## config.mk

```make
export PLATFORM = asap7
export DESIGN_NAME = eth10_tx_sched
export DESIGN_NICKNAME = d
export VERILOG_FILES = /design/src/rtl/eth10_tx_sched.sv
export SDC_FILE = /design/constraint.sdc
export NUM_CORES = 1
export LEC_CHECK = 0
export BUFFER_PORTS_ARGS = -buffer_cell BUFx2_ASAP7_75t_R
export CAP_MARGIN = 25
export CORE_ASPECT_RATIO = 1.2
export CORE_UTILIZATION = 55
export CORNER = BC
export DETAILED_ROUTE_END_ITERATION = 10
export PLACE_DENSITY = 0.77
export SYNTH_ARGS = -nofsm -noshare
export SYNTH_HDL_FRONTEND = slang
export SYNTH_SLANG_ARGS = --single-unit
```

## constraint.sdc

```tcl
# times in ps, capacitances in fF
create_clock -name clk -period 220 [get_ports clk]
set_clock_uncertainty 15 [all_clocks]
set_input_delay 44 -clock clk [delete_from_list [all_inputs] [get_ports clk]]
set_output_delay 44 -clock clk [all_outputs]
set_load 0.5 [all_outputs]
```

## src/rtl/eth10_tx_sched.sv

```systemverilog
// Transmit scheduler for a 10BASE-T datapath: arbitrates frame sources, enforces IFG,
// emits idle link pulses and stretches Led_Tx. Define ETH10_TX_SCHED_RR_EN for round-robin arbitration.
module eth10_tx_sched #(
    parameter int NREQ      = 2,
    parameter int IFG_CYC   = 192,
    parameter int NLP_CYC   = 320000,
    parameter int NLP_W_CYC = 2,
    parameter int LED_CYC   = 2000000,
    parameter int START_TO  = 8,
    localparam int SELW     = (NREQ > 1) ? $clog2(NREQ) : 1
) (
    input  logic            clk,
    input  logic            resetn,
    input  logic [NREQ-1:0] req,
    output logic [NREQ-1:0] gnt,
    output logic [SELW-1:0] tx_sel,
    output logic            tx_start,
    input  logic            tx_busy,
    output logic            nlp,
    output logic            tx_err,
    output logic            Led_Tx
);

    typedef enum logic [2:0] {IDLE, START, WAIT_BUSY, BUSY, IFG, NLP} state_t;

    localparam int PH_MAX = (IFG_CYC > START_TO) ? ((IFG_CYC > NLP_W_CYC) ? IFG_CYC : NLP_W_CYC)
                                                 : ((START_TO > NLP_W_CYC) ? START_TO : NLP_W_CYC);
    localparam int PH_W   = $clog2(PH_MAX + 1);
    localparam int IDLE_W = $clog2(NLP_CYC + 1);
    localparam int LED_W  = (LED_CYC > 0) ? $clog2(LED_CYC + 1) : 1;

    localparam logic [PH_W-1:0]   IFG_LAST   = PH_W'(IFG_CYC - 1);
    localparam logic [PH_W-1:0]   TO_LAST    = PH_W'(START_TO - 1);
    localparam logic [PH_W-1:0]   NLPW_LAST  = PH_W'(NLP_W_CYC - 1);
    localparam logic [IDLE_W-1:0] IDLE_LAST  = IDLE_W'(NLP_CYC - 1);
    localparam logic [LED_W-1:0]  LED_RELOAD = LED_W'(LED_CYC);

    state_t            state_q, state_d;
    logic [PH_W-1:0]   ph_cnt_q, ph_cnt_d;
    logic [IDLE_W-1:0] idle_cnt_q, idle_cnt_d;
    logic [LED_W-1:0]  led_cnt_q, led_cnt_d;
    logic [NREQ-1:0]   gnt_q, gnt_d;
    logic [SELW-1:0]   sel_q, sel_d;

    logic              any_req;
    logic [NREQ-1:0]   req_rot;
    logic [SELW-1:0]   rot_pos;
    logic [SELW-1:0]   arb_idx;
    logic [NREQ-1:0]   arb_gnt;

`ifdef ETH10_TX_SCHED_RR_EN
    localparam logic [SELW:0]   NREQ_X   = (SELW + 1)'(NREQ);
    localparam logic [SELW-1:0] SEL_LAST = SELW'(NREQ - 1);
    logic [SELW-1:0]   ptr_q, ptr_d;
    logic [2*NREQ-1:0] req_dbl;
    logic [SELW:0]     idx_sum;
`endif

    assign any_req = |req;

    // Rotate requests so the search origin sits at bit 0, then take the lowest set bit.
    always_comb begin
`ifdef ETH10_TX_SCHED_RR_EN
        req_dbl = {req, req} >> ptr_q;
        req_rot = req_dbl[NREQ-1:0];
`else
        req_rot = req;
`endif
        rot_pos = '0;
        for (int k = NREQ - 1; k >= 0; k--) begin
            if (req_rot[k]) rot_pos = SELW'(k);
        end
`ifdef ETH10_TX_SCHED_RR_EN
        idx_sum = {1'b0, ptr_q} + {1'b0, rot_pos};
        if (idx_sum >= NREQ_X) idx_sum = idx_sum - NREQ_X;
        arb_idx = idx_sum[SELW-1:0];
        ptr_d   = ptr_q;
        if (state_q == IDLE && any_req) ptr_d = (arb_idx == SEL_LAST) ? '0 : arb_idx + 1'b1;
`else
        arb_idx = rot_pos;
`endif
        arb_gnt = NREQ'(1) << arb_idx;
    end

    always_ff @(posedge clk) begin
        if (!resetn) begin
            state_q    <= IDLE;
            ph_cnt_q   <= '0;
            idle_cnt_q <= '0;
            led_cnt_q  <= '0;
            gnt_q      <= '0;
            sel_q      <= '0;
`ifdef ETH10_TX_SCHED_RR_EN
            ptr_q      <= '0;
`endif
        end else begin
            state_q    <= state_d;
            ph_cnt_q   <= ph_cnt_d;
            idle_cnt_q <= idle_cnt_d;
            led_cnt_q  <= led_cnt_d;
            gnt_q      <= gnt_d;
            sel_q      <= sel_d;
`ifdef ETH10_TX_SCHED_RR_EN
            ptr_q      <= ptr_d;
`endif
        end
    end

    // A pending request beats a due link pulse; a running pulse is never cut short.
    always_comb begin
        state_d = state_q;
        case (state_q)
            IDLE: begin
                if (any_req)                       state_d = START;
                else if (idle_cnt_q == IDLE_LAST)  state_d = NLP;
            end
            START:     state_d = WAIT_BUSY;
            WAIT_BUSY: begin
                if (tx_busy)                       state_d = BUSY;
                else if (ph_cnt_q == TO_LAST)      state_d = IFG;
            end
            BUSY:      if (!tx_busy)               state_d = IFG;
            IFG:       if (ph_cnt_q == IFG_LAST)   state_d = IDLE;
            NLP:       if (ph_cnt_q == NLPW_LAST)  state_d = IDLE;
            default:                               state_d = IDLE;
        endcase
    end

    always_comb begin
        if (state_d != state_q)                       ph_cnt_d = '0;
        else if (state_q inside {WAIT_BUSY, IFG, NLP}) ph_cnt_d = ph_cnt_q + 1'b1;
        else                                          ph_cnt_d = '0;

        // idle_cnt measures time since the last frame end or link pulse.
        idle_cnt_d = idle_cnt_q;
        if (state_q == IDLE && idle_cnt_q != IDLE_LAST) idle_cnt_d = idle_cnt_q + 1'b1;
        if ((state_q == IFG || state_q == NLP) && state_d == IDLE) idle_cnt_d = '0;

        if (state_d == START)        led_cnt_d = LED_RELOAD;
        else if (led_cnt_q != '0)    led_cnt_d = led_cnt_q - 1'b1;
        else                         led_cnt_d = led_cnt_q;

        gnt_d = gnt_q;
        sel_d = sel_q;
        if (state_q == IDLE && any_req) begin
            gnt_d = arb_gnt;
            sel_d = arb_idx;
        end
        if (state_d == IFG && state_q != IFG) begin
            gnt_d = '0;
            sel_d = '0;
        end
    end

    always_comb begin
        tx_start = (state_q == START);
        nlp      = (state_q == NLP);
        tx_err   = (state_q == WAIT_BUSY) && !tx_busy && (ph_cnt_q == TO_LAST);
        Led_Tx   = (state_q == START) || (led_cnt_q != '0);
    end

    assign gnt    = gnt_q;
    assign tx_sel = sel_q;

endmodule

```

## asap7_excerpts/config.mk

```make
# Some lines of asap7/config.mk
# The design's config.mk overrides what is set with ?=.
export DONT_USE_CELLS          = *x1p*_ASAP7* *xp*_ASAP7*
export DONT_USE_CELLS          += SDF* ICG*
export IO_PLACER_H             ?= M4
export IO_PLACER_V             ?= M5
export MIN_ROUTING_LAYER       ?= M2
export MIN_CLK_ROUTING_LAYER   ?= M4
export MAX_ROUTING_LAYER       ?= M7
```

## asap7_excerpts/tech.lef

```lef
# Some lines of asap7/lef/asap7_tech_1x_201209.lef
LAYER M1
  TYPE ROUTING ;
  DIRECTION VERTICAL ;
  PITCH 0.036 ;
  WIDTH 0.018 ;
END M1
LAYER M2
  TYPE ROUTING ;
  DIRECTION HORIZONTAL ;
  WIDTH 0.018 ;
  PITCH 0.045 0.036 ;
END M2
LAYER M3
  TYPE ROUTING ;
  DIRECTION VERTICAL ;
  PITCH 0.036 ;
  WIDTH 0.018 ;
END M3
LAYER M4
  TYPE ROUTING ;
  DIRECTION HORIZONTAL ;
  PITCH 0.048 ;
  WIDTH 0.024 ;
END M4
LAYER M5
  TYPE ROUTING ;
  DIRECTION VERTICAL ;
  PITCH 0.048 ;
  WIDTH 0.024 ;
END M5
LAYER M6
  TYPE ROUTING ;
  DIRECTION HORIZONTAL ;
  PITCH 0.064 ;
  WIDTH 0.032 ;
END M6
LAYER M7
  TYPE ROUTING ;
  DIRECTION VERTICAL ;
  PITCH 0.064 ;
  WIDTH 0.032 ;
  TYPE ROUTING ;
  DIRECTION VERTICAL ;
END M7
# Some lines of asap7/lef/asap7sc7p5t_28_R_1x_220121a.lef
SITE asap7sc7p5t
  CLASS CORE ;
  SIZE 0.054 BY 0.270 ;
END asap7sc7p5t
```

## asap7_excerpts/setRC.tcl

```tcl
# Some lines of asap7/setRC.tcl
# kohm/um and fF/um, for estimates until the routed wires are extracted.
set_layer_rc -layer M2 -resistance 4.62311E-02 -capacitance 1.84542E-01
set_layer_rc -layer M3 -resistance 3.63251E-02 -capacitance 1.53955E-01
set_layer_rc -layer M4 -resistance 2.03083E-02 -capacitance 1.89434E-01
set_layer_rc -layer M5 -resistance 1.93005E-02 -capacitance 1.71593E-01
set_layer_rc -layer M6 -resistance 1.18619E-02 -capacitance 1.76146E-01
set_layer_rc -layer M7 -resistance 1.25311E-02 -capacitance 1.47030E-01
set_wire_rc -signal -resistance 3.23151E-02 -capacitance 1.73323E-01
set_wire_rc -clock -resistance 5.13971E-02 -capacitance 1.44549E-01
```

## asap7_excerpts/cells.lib

```liberty
/* An excerpt, not the whole library; the values are those that the flow read. Cells: for some kinds
   of gate, the type with the most instances after synthesis of the first run. Some cells of the
   worst setup path after synthesis of the first run are included. Some of that path's arcs have
   their delay table, with only the index points near the path's slews and loads. Further tables are
   examples, with their first few index points only. All files have the units and conditions of the
   first. Other cells, attributes and tables are omitted. */
/* asap7/lib/NLDM/asap7sc7p5t_SIMPLE_RVT_FF_nldm_211120.lib.gz */
library (asap7sc7p5t_SIMPLE_RVT_FF_nldm_250407) {
  delay_model : table_lookup;
  capacitive_load_unit (1,ff);
  leakage_power_unit : "1pW";
  time_unit : "1ps";
  voltage_unit : "1V";
  nom_temperature : 0;
  nom_voltage : 0.77;
  operating_conditions (FF_0.77_0) {
    process : 1;
    temperature : 0;
    voltage : 0.77;
  }
  lu_table_template (delay_template_7x7) {
    variable_1 : input_net_transition;
    variable_2 : total_output_net_capacitance;
  }
  cell (AND2x2_ASAP7_75t_R) {
    area : 0.08748;
    pin (Y) {
      direction : output;
      function : "(A * B)";
      timing () {
        related_pin : "B";
        timing_sense : positive_unate;
        timing_type : combinational;
        cell_rise (delay_template_7x7) {
          index_1 ("5, 10");
          index_2 ("1.44, 2.88");
          values ( \
            "14.5526, 17.064", \
            "16.0074, 18.5079" \
          );
        }
      }
    }
    pin (A) {
      direction : input;
      capacitance : 0.565527;
      rise_capacitance : 0.565527;
      fall_capacitance : 0.554236;
    }
    pin (B) {
      direction : input;
      capacitance : 0.577011;
      rise_capacitance : 0.576139;
      fall_capacitance : 0.577011;
    }
  }
  cell (AND3x1_ASAP7_75t_R) {
    area : 0.08748;
    cell_leakage_power : 64.4823;
    leakage_power () {
      value : 64.4823;
    }
    pin (Y) {
      direction : output;
      function : "(A * B * C)";
    }
    pin (A) {
      direction : input;
      capacitance : 0.653322;
      rise_capacitance : 0.652422;
      fall_capacitance : 0.653322;
    }
    pin (B) {
      direction : input;
      capacitance : 0.612447;
      rise_capacitance : 0.612447;
      fall_capacitance : 0.601276;
    }
    pin (C) {
      direction : input;
      capacitance : 0.645417;
      rise_capacitance : 0.645417;
      fall_capacitance : 0.633478;
    }
  }
  cell (NAND2x1_ASAP7_75t_R) {
    area : 0.08748;
    cell_leakage_power : 73.0228;
    leakage_power () {
      value : 73.0228;
    }
    pin (Y) {
      direction : output;
      function : "(!A) + (!B)";
    }
    pin (A) {
      direction : input;
      capacitance : 1.07898;
      rise_capacitance : 1.07898;
      fall_capacitance : 1.04531;
    }
    pin (B) {
      direction : input;
      capacitance : 1.08055;
      rise_capacitance : 1.07894;
      fall_capacitance : 1.08055;
    }
  }
  cell (OR4x2_ASAP7_75t_R) {
    area : 0.11664;
    pin (Y) {
      direction : output;
      function : "(A) + (B) + (C) + (D)";
      timing () {
        related_pin : "A";
        timing_sense : positive_unate;
        timing_type : combinational;
        cell_fall (delay_template_7x7) {
          index_1 ("10, 20, 40");
          index_2 ("1.44, 2.88, 5.76");
          values ( \
            "28.9466, 32.2239, 37.4677", \
            "31.5545, 34.8224, 40.0703", \
            "37.1811, 40.4556, 45.665" \
          );
        }
      }
    }
    pin (A) {
      direction : input;
      capacitance : 0.656953;
      rise_capacitance : 0.656953;
      fall_capacitance : 0.655805;
    }
    pin (B) {
      direction : input;
      capacitance : 0.61397;
      rise_capacitance : 0.602273;
      fall_capacitance : 0.61397;
    }
    pin (C) {
      direction : input;
      capacitance : 0.611683;
      rise_capacitance : 0.599487;
      fall_capacitance : 0.611683;
    }
    pin (D) {
      direction : input;
      capacitance : 0.629715;
      rise_capacitance : 0.616013;
      fall_capacitance : 0.629715;
    }
  }
  cell (OR5x1_ASAP7_75t_R) {
    area : 0.11664;
    pin (Y) {
      direction : output;
      function : "(A) + (B) + (C) + (D) + (E)";
      timing () {
        related_pin : "E";
        timing_sense : positive_unate;
        timing_type : combinational;
        cell_fall (delay_template_7x7) {
          index_1 ("20, 40, 80");
          index_2 ("0.72, 1.44, 2.88");
          values ( \
            "33.7983, 36.968, 42.1233", \
            "36.176, 39.3605, 44.5211", \
            "39.1863, 42.4702, 47.7857" \
          );
        }
      }
    }
    pin (A) {
      direction : input;
      capacitance : 0.56734;
      rise_capacitance : 0.56734;
      fall_capacitance : 0.565436;
    }
    pin (B) {
      direction : input;
      capacitance : 0.522478;
      rise_capacitance : 0.511084;
      fall_capacitance : 0.522478;
    }
    pin (C) {
      direction : input;
      capacitance : 0.520474;
      rise_capacitance : 0.508527;
      fall_capacitance : 0.520474;
    }
    pin (D) {
      direction : input;
      capacitance : 0.52088;
      rise_capacitance : 0.508005;
      fall_capacitance : 0.52088;
    }
    pin (E) {
      direction : input;
      capacitance : 0.561649;
      rise_capacitance : 0.547954;
      fall_capacitance : 0.561649;
    }
  }
  cell (XOR2x2_ASAP7_75t_R) {
    area : 0.16038;
    pin (Y) {
      direction : output;
      function : "(A * !B) + (!A * B)";
      timing () {
        related_pin : "B";
        timing_sense : non_unate;
        timing_type : combinational;
        cell_rise (delay_template_7x7) {
          index_1 ("20, 40");
          index_2 ("1.44, 2.88, 5.76");
          values ( \
            "28.3523, 30.9757, 35.4471", \
            "32.7811, 35.3928, 39.8584" \
          );
        }
      }
    }
    pin (A) {
      direction : input;
      capacitance : 0.995826;
      rise_capacitance : 0.918719;
      fall_capacitance : 0.995826;
    }
    pin (B) {
      direction : input;
      capacitance : 1.08174;
      rise_capacitance : 1.08174;
      fall_capacitance : 1.0752;
    }
  }
}
/* asap7/lib/NLDM/asap7sc7p5t_SEQ_RVT_FF_nldm_220123.lib */
library (asap7sc7p5t_SEQ_RVT_FF_nldm_220123) {
  lu_table_template (delay_template_7x7) {
    variable_1 : input_net_transition;
    variable_2 : total_output_net_capacitance;
  }
  power_lut_template (passive_power_template_7x1) {
    variable_1 : input_transition_time;
  }
  cell (DFFHQNx1_ASAP7_75t_R) {
    area : 0.2916;
    leakage_power () {
      value : 150.698;
    }
    pin (QN) {
      direction : output;
      function : "IQN";
      timing () {
        related_pin : "CLK";
        timing_sense : non_unate;
        timing_type : rising_edge;
        cell_fall (delay_template_7x7) {
          index_1 ("5, 10");
          index_2 ("2.88, 5.76, 11.52");
          values ( \
            "41.5655, 50.4255, 65.2031", \
            "43.095, 51.954, 66.7169" \
          );
        }
      }
    }
    pin (CLK) {
      direction : input;
      capacitance : 0.52201;
      rise_capacitance : 0.517449;
      fall_capacitance : 0.52201;
      internal_power () {
        when : "(!D * !QN)";
        fall_power (passive_power_template_7x1) {
          index_1 ("5, 10, 20");
          values ( \
            "0.729938, 0.724046, 0.718802" \
          );
        }
      }
    }
    pin (D) {
      direction : input;
      capacitance : 0.62135;
      rise_capacitance : 0.62135;
      fall_capacitance : 0.619256;
    }
    ff (IQN,IQNN) {
      clocked_on : "CLK";
      next_state : "!D";
    }
  }
}
```

Word level (Yosys, flattened, before mapping). Cells that the tools add are included.

Flip-flop bits (word level): 54. Output and inout bits: 7. Word-level logic and storage cells: 58.

$add $sub $neg: 3. Equal/unequal tests: 14. Shifts and indexed selects: 1. Mux-type cells: 12. Bitwise operators: 2. Reductions and logical operators: 19.

Operator list (count): 21-bit 2-to-1 mux (2); 3-bit 2-to-1 mux (7); 21-bit nonzero test (1); 21-bit by 1-bit subtractor with 21-bit output (second input constant) (1); 19-bit by 1-bit adder with 19-bit output (second input constant) (1); 19-bit equality test (second input constant) (1); 19-bit != test (second input constant) (1); 3-bit case mux with 6 select lines (1); 3-bit equality test (second input constant) (3); 8-bit by 1-bit adder with 8-bit output (second input constant) (1); 8-bit by 1-bit equality test with 1-bit output (second input constant) (1); 8-bit by 3-bit equality test with 1-bit output (second input constant) (1); 8-bit equality test (second input constant) (1); 2-bit OR reduction (4); 3-bit by 1-bit equality test with 1-bit output (second input constant) (2); 3-bit by 2-bit equality test with 1-bit output (second input constant) (2); 1-bit logical AND (6); 3-bit logical NOT (2); 3-bit != test (1); 3-bit != test (second input constant) (1); 3-bit nonzero test (1); 3-bit OR reduction (1); 1-bit logical OR (2); 1-bit 2-to-1 mux (2); other kinds (4) (5).

Depth between registers and ports, before layout. Gate-level depths: netlist of the first run.

Depth in word-level cells: 7. Depth in mapped cells: 9. Mapped depth without buffers: 6.

Worst setup path after synthesis of the first run. Ideal clock, no wire load.

Path kind: register -> register. From: register idle_cnt_q[3]. To: register idle_cnt_q[15]. Setup time: 15.0 ps. Data arrival time: 210.3 ps. Required time: 190.0 ps. Path slack: -20.3 ps. Stages on the path, launching flop included: 6. Buffers on the path: 0. Clock period less this slack: 240.3 ps. Cells stage by stage: DFFHQNx1 > OR5x1 > OR4x2 > OR5x1 > XOR2x2 > AND2x2.

Longest elaborated chain between the ends: 7.

Ends and longest elaborated chain: from (decl) (line 40) `logic [IDLE_W-1:0] idle_cnt_q, idle_cnt_d;`; from (signal assigned) (line 99) `idle_cnt_q <= idle_cnt_d;`; 19-bit equality test (line 115) `else if (idle_cnt_q == IDLE_LAST) state_d = NLP;`; 3-bit 2-to-1 mux (line 115); 3-bit 2-to-1 mux (line 114) `if (any_req) state_d = START;`; 3-bit case mux with 6 select lines (line 112) `case (state_q)`; 3-bit logical NOT (line 137) `if ((state_q == IFG || state_q == NLP) && state_d == IDLE) idle_cnt_d = '0;`; 1-bit logical AND (line 137); 2-bit OR reduction (no line).

Several ways; a longest one is shown, not always the timed one. A chain may end at the register's enable or synchronous reset.

Worst setup path in the final report of the first run.
From: register led_cnt_q[16]. To: output port Led_Tx.

Longest elaborated chain between the ends: 2.

Ends and longest elaborated chain: from (decl) (line 41) `logic [LED_W-1:0] led_cnt_q, led_cnt_d;`; from (signal assigned) (line 100) `led_cnt_q <= led_cnt_d;`; 21-bit nonzero test (line 159) `Led_Tx = (state_q == START) || (led_cnt_q != '0);`; 1-bit logical OR (line 159); to (decl) (line 21) `output logic Led_Tx`.

Every way passes these cells.

Use of the excerpt's cells after synthesis of the first run.
Cells by type: DFFHQNx1 (count 53, area of all instances 15.455 um^2); AND3x1 (count 32, area of all instances 2.799 um^2); AND2x2 (count 26, area of all instances 2.274 um^2); NAND2x1 (count 17, area of all instances 1.487 um^2); XOR2x2 (count 8, area of all instances 1.283 um^2); OR5x1 (count 3, area of all instances 0.350 um^2); OR4x2 (count 1, area of all instances 0.117 um^2); other types (27) (count 148, area of all instances 14.944 um^2); total (count 288, area of all instances 38.710 um^2).

Cell delays on the worst setup path before layout of the first run. Ideal clock, no wire load.

Path kind: register -> register. Clock arrival at the launching flip-flop: 0.0 ps.

Arcs: DFFHQNx1 (pins CLK to QN, edges rise to fall, input transition 0.0 ps, fanout 4, output load 3.37 fF, cell delay 41.5 ps); OR5x1 (pins D to Y, edges fall to fall, input transition 27.0 ps, fanout 5, output load 3.62 fF, cell delay 45.1 ps); OR4x2 (pins A to Y, edges fall to fall, input transition 26.2 ps, fanout 7, output load 5.24 fF, cell delay 40.9 ps); OR5x1 (pins E to Y, edges fall to fall, input transition 22.1 ps, fanout 3, output load 2.76 fF, cell delay 41.9 ps); XOR2x2 (pins B to Y, edges fall to rise, input transition 22.1 ps, fanout 1, output load 0.58 fF, cell delay 27.2 ps); AND2x2 (pins B to Y, edges rise to rise, input transition 6.8 ps, fanout 1, output load 0.62 fF, cell delay 13.6 ps).

Data arrival time: 210.3 ps. Required time: 190.0 ps. Path slack: -20.3 ps.

==> metrics, run 1 <==
PnR worst setup slack=-26.1 ps; final core utilization=72.7%; Hold-fix buffers, CTS=0; Final setup viols=12; status=complete, but fails checks; worst-skew pair later-pin latency=44 ps; share of the synthesized area in the top cell type=39.9%; Max-Cap Viols=0; TritonRoute pass-1 iters=3; WL per Instance=1.51 um; vias=2750; Worst Setup SP=led_cnt_q[16]; Starting Density=57.1%; Die Y=11.2 um; syn_nets=293; root buffer cell=BUFx2; Total Wirelength=659 um; ratio of cells with drive above 1 in the final layout=51.2%; routability cong.=0.519; aggregate global routing overflow=0; Synth Flop Type=DFFHQNx1; slew margin rel.=86.8%; Syn Std Cell Area=38.7 um2; list of most frequent post-synthesis cells=DFFHQNx1, AND3x1, AND2x2, INVx1, NAND2x1; H-Tree Depth=2; static leakage=36.7 nW; RSZ-0062 raised after global routing=yes; Total GRT Usage=7.71%; worst hold path class=primary input to flip-flop; IO buf count=11; Die Area=108 um2; Min-Delay Startpoint=req[0]; Highest Clock Rate=4060 MHz; # nets final=373; area delta synth->final=27.5%; drt drc=0; global-route wire length before repair=1.09 mm; Top-Level Pins=12; Period minus WS final=246 ps; Crit Path Max Fanout=4; vias in the first global route=2677; Compound-Gate Fraction of Synth Area=14.5%; 1st-iter DRT viols=27; synth warn=1; Final Hold Viols=0; CTS tree=built; Num CTS Buffers=5; largest net degree at the start of global routing=16; Mapped Cells=288; Pwr Total=0.00117 W; Critical Path AT=187 ps; fraction of registers with async set/reset=0%; cell taking the most area after synthesis=DFFHQNx1; Final Max Tran Viols=0; Site Rows=33; die width=9.66 um; FF-to-FF Start=ph_cnt_q[1]; Final ANT Viol Nets=0; core area=67.8 um2; CP Launch Type=flip-flop; post-synth cell types=34; clk sink count=53; failing checks=setup timing; Seq/Total Area, Yosys=39.9%; Yosys reg bits=53; worst-margin pin slew=42.4 ps; worst vdd ir=5.15 mV; Simple-Gate Fraction of Synth Area=33.3%; fin crit share=112%; Avg Cell Area, Syn=0.134 um2; Adder-Cell Fraction of Synth Area=0%; Antenna diodes=0; CP Class=flip-flop to primary output; Clock transition at path regs=34 ps; Clock Tree Buf Depth=2; Via density=6.32; largest family of logic cells by synthesized area=simple AND/OR/NAND/NOR gates; critical path required time=161 ps; Synth area leaders=DFFHQNx1, AND3x1, AND2x2; Critical Path End Type=primary output; top-count cell post-synth=DFFHQNx1; Final HPWL DP=470 um; pwr/cell area=23700 mW/mm2; xor and xnor area share after synthesis=7.91%
-- metrics by stage --
step	instances	hold WS, ps	setup TNS (ps)	setup WS [ps]	instance area [um2]
after detailed placement	399	31.6	-8.46	-5.34	44.7
after CTS	421	2.61	-40.9	-28.1	47.3
final	435	3.22	-76.6	-26.1	49.3
after floorplan	288	27.3	-42.6	-16.7	38.8
after global routing	435	2.01	-164	-32.6	49.3
after global placement	399	30.2	-4.19	-2.95	44.7
-- layout make-up --
class                   instances  area (um2)
clock buffers                   8       0.904
well taps                      66        1.92
inverters                      18       0.816
flip-flops and latches         53        15.5
fillers                       346        18.5
repair buffers                 84        7.67
multi-input cells             206        22.5
-- registers in the layout (all words and copies together) (netlist names) --
register	count
led_cnt_q	21
idle_cnt_q	19
ph_cnt_q	8
state_q	3
gnt	2
-- worst max-delay path, stage by stage (launching register included) --
cell and delay [ps]:
DFFHQNx1 50, AND3x1 23, AND4x2 32, NAND3x2 9, OR2x2 17, BUFx3 12
-- cell families (layout without fill, tap and decap cells) --
kind of cell / Yosys count / in the layout
AOI/OAI and AO/OA: 49 / 49
xor gates and xnor gates: 19 / 19
buffers and inverters: 29 / 110
DFF: 53 / 53
and+or+nand+nor: 138 / 138
-- power by group --
group | internal (W) | total (W) | switching, W
Combinational | 0.000293 | 0.000489 | 0.000197
Sequential | 0.000435 | 0.000469 | 0.0000341
Clock | 0.0000989 | 0.000213 | 0.000114
Total | 0.000827 | 0.00117 | 0.000345
-- path summary, 6_finish.rpt --
path | slack (ps) | depth (start not counted) | to
hold / removal | 3 | 3 | gnt[1]
setup / recovery | -26 | 5 | Led_Tx
hold reg to reg | 33 | 2 | idle_cnt_q[7]
setup reg to reg | -6 | 8 | idle_cnt_q[4]
-- timing repair --
item | 4_1_cts | 5_1_grt
endpoints found under the hold margin | 0 | 0
resized for setup | 10 | 14
setup buffers | 14 | 13
setup endpoints to repair | 4 | 25
cloned | 0 | 1
pin swaps | 15 | 21
-- layer usage --
| metal | vias up | GRT usage [%] | wire length [um] |
|---|---|---|---|
| M2 | 1498 | 15.8 | 246 |
| M5 | 0 | 2.05 | 12 |
| M7 | - | 0 | 0 |
| M1 | 1155 | - | - |
| M4 | 14 | 1.84 | 36 |
| M6 | 0 | 0 | 0 |
| M3 | 83 | 17.4 | 363 |
-- cell usage in the layout, fill, tap and decap left out, drive strengths merged --
master	netlist	layout
BUF	11	92
DFFHQN	53	53
AND3	36	36
AND2	27	27
INV	18	18
NAND2	17	17
OA21	16	16
OR3	14	14
XNOR2	11	11
AND4	11	11
OR2	10	10
OAI21	10	10
AOI21	9	9
XOR2	8	8
NOR2	8	8
OA211	5	5
OR4	5	5
AO21	4	4
OR5	3	3
NAND3	3	3
AND5	3	3
NOR3	1	1
OA33	1	1
OA31	1	1
AOI22	1	1
AO22	1	1
AOI211	1	1
Note: power is estimated with default switching activity, not from simulation.
==> run 2, diff against run 1 <==
--- a/config.mk
+++ b/config.mk
@@ -12,6 +12,7 @@
 export CORNER = BC
 export DETAILED_ROUTE_END_ITERATION = 10
 export PLACE_DENSITY = 0.77
+export SETUP_SLACK_MARGIN = 10.0
 export SYNTH_ARGS = -nofsm -noshare
 export SYNTH_HDL_FRONTEND = slang
 export SYNTH_SLANG_ARGS = --single-unit
==> run 2 against run 1 <==
Against the previous run:
- global-route usage hardly changed
- combinational power is 4.3% higher
- clock-buffer cell count is 1 lower
- first-iteration DRC count is 140% higher
- clock power is 12% lower
- die area stayed put
- the flow still finishes with violations (setup timing)
- register-to-register slack better by 5 ps
- total power is 0.43% lower
- core utilization is 0.39 points higher
- final area is 0.53% higher
- sequential share of layout area is 0.14 points lower
==> metrics, run 2 (synthesized netlist as in run 1, its figures left out) <==
status=complete, but fails checks; failing checks=setup timing; M2 wire length=236 um (-4.1%); WP buf/inv=1 (unchanged); IO buf count=11 (unchanged); global-route wire length before repair=1.08 mm (-0.46%); die width=9.66 um (unchanged); drt drc=0 (unchanged); CP Depth=5 (unchanged); clk sink count=53 (unchanged); Place WS=-3.17 ps (+2.17 ps); worst hold path class=primary input to flip-flop; Final ANT Viol Nets=0 (unchanged); Highest Clock Rate=4050 MHz (-0.42%); Critical Path Max Stage Delay=45 ps (-5 ps); aggregate global routing overflow=0 (unchanged); Antenna diodes=0 (unchanged); PnR worst setup slack=-27.2 ps (-1.03 ps); Critical Path End Type=primary output; Clock Tree Buf Depth=2 (unchanged); worst r2r path cells=8 (unchanged); Max-Cap Viols=0 (unchanged); H-Tree Depth=2 (unchanged); Reg2Reg Setup Slack=-2 ps (+4 ps); routability cong.=0.522 (+0.56%); Min-Delay Startpoint=req[0]; # nets final=372 (-0.27%); area delta synth->final=28.1%; Via density=6.27 (-0.75%); CP max stage cell=DFFHQNx1; largest registers=led_cnt_q x21, idle_cnt_q x19, ph_cnt_q x8; Worst Setup SP=led_cnt_q[9]; root buffer cell=BUFx2; RSZ-0062 raised after global routing=yes; post-route setup TNS=-50.5 ps (+26.1 ps); worst reg2reg endpoint=idle_cnt_q[6]; critical path required time=161 ps (about the same); largest net degree at the start of global routing=17 (+1); crit-path most repeated cell=AND4x2; worst-margin pin slew=40.7 ps (-1.70 ps); commonest non-fill, non-tap cell in the layout=BUFx3; ratio of cells with drive above 1 in the final layout=52.2% (+0.95 points); most frequent cells in the layout=BUFx3, DFFHQNx1, AND3x1; crit path to=Led_Tx; Num CTS Buffers=5 (unchanged); Crit Path Max Fanout=3 (-1); final core utilization=73.1% (+0.39 points); CTS tree=built; Total Wirelength=645 um (-2.1%); Period minus WS final=247 ps (+1.03 ps); fin crit share=112% (+0.47 points); power share of the clock group=16.2% (-2.0 points); CP Launch Type=flip-flop; Psw=0.000352 W (+2.2%); TritonRoute pass-1 iters=4 (+1); core area=67.8 um2 (unchanged); vias in the first global route=2610 (-2.5%); Final HPWL DP=461 um (-1.9%); sequential power share=40.1% (about the same); Total GRT Usage=7.72% (+0.010 points); DR WL M3=368 um (+1.4%); flip-flop count of the largest register after layout=21 (unchanged); fillcell total=348 (+0.58%); Final Max Tran Viols=0 (unchanged); Final setup viols=7 (-5); Clock transition at path regs=34 ps (about the same); Switching Share=30.2% (+0.77 points); Site Rows=33 (unchanged); delay-heaviest family, CP=simple AND/OR/NAND/NOR gates; WL per Instance=1.49 um (-1.9%); worst-skew pair later-pin latency=44 ps (about the same); CP Class=flip-flop to primary output; slew margin rel.=87.3% (+0.53 points); Die Area=108 um2 (unchanged); Die Y=11.2 um (unchanged); Final Hold Viols=0 (unchanged); Top-Level Pins=12 (unchanged); vias=2723 (-0.98%); hold slack=3.54 ps (+0.319 ps); Top reg by flops=led_cnt_q; P_int=0.000814 W (-1.5%); Comb pwr share=43.7% (+1.9 points); static leakage=37.7 nW (+2.8%); pwr/cell area=23500 mW/mm2 (-0.96%); Critical Path AT=188 ps (about the same); M4 wire len=22 um (-39%); 1st-iter DRT viols=65 (+140%); FF-to-FF Start=ph_cnt_q[1]; worst vdd ir=5.43 mV (+5.5%); worst-path cell chain=AND4x2, AND4x2, NAND3x2, OR2x2, BUFx3; Starting Density=57.1% (unchanged)
-- run 2: cell count changes in the layout (fill, tap and decap cells not counted), moves of 2 or more --
cell    previous run  this run
AND2x2            23        20
AND2x4             4         7
AND3x4             1         4
BUFx3             68        66
AND3x1            29        27
-- run 2: layout make-up --
type                    count  area [um2]  share of cell area (%)
repair buffers             83        7.79                    15.7
flip-flops and latches     53        15.5                    31.2
clock buffers               7       0.671                    1.35
multi-input cells         206        22.8                    46.0
clock inverters             1      0.0729                   0.147
inverters                  18       0.831                    1.68
well taps                  66        1.92                    3.88
-- run 2: power groups by stage --
| stage | clock [W] | sequential [W] | combinational (W) |
|---|---|---|---|
| 2_1_floorplan | 0 | 0.000491 | 0.000350 |
| 3_3_place_gp | 0 | 0.000482 | 0.000422 |
| 3_5_place_dp | 0 | 0.000483 | 0.000426 |
| 4_1_cts | 0.000189 | 0.000468 | 0.000459 |
| 5_1_grt | 0.000199 | 0.000471 | 0.000529 |
| 6_report | 0.000188 | 0.000468 | 0.000510 |
-- run 2: timing repair --
item                       CTS  global route
setup buffers               16            16
pin swaps                   21            19
setup endpoints to repair   24            36
hold buffers                 0             1
gates resized for setup     13            14
hold endpoints to repair     0             1
gates cloned                 0             0
-- run 2: per-stage QoR --
| stage | std cells | total power [W] | cell area, um2 |
|---|---|---|---|
| finish | 434 | 0.00117 | 49.6 |
| floorplan | 288 | 0.000841 | 39.5 |
| global route | 434 | 0.00120 | 49.6 |
| detailed placement | 394 | 0.000908 | 44.7 |
| global placement | 394 | 0.000904 | 44.7 |
| CTS | 418 | 0.00112 | 47.4 |
-- run 2: tightest hold or removal path, delay by kind of cell --
family | cells | cell delay, ps
buf+inv | 1 | 12
simple gates | 1 | 12
compound gates | 1 | 6
-- run 2: metal layers --
metal	up-vias	share of wire, %	global-route usage, %
M5	0	2.8	2.37
M4	19	3.4	1.88
M6	0	0	0
M2	1469	37	15.0
M7	-	0	0
M3	81	57	17.8
M1	1154	-	-
-- run 2: worst min-delay path by stage --
| stage | to | slack [ps] | depth (start not counted) |
|---|---|---|---|
| detailed placement | idle_cnt_q[7] | 31 | 2 |
| floorplan | led_cnt_q[0] | 28 | 1 |
| global route | gnt[1] | 2 | 3 |
| global placement | idle_cnt_q[7] | 31 | 2 |
| CTS | gnt[1] | 0.8 | 2 |
| finish | gnt[1] | 4 | 3 |
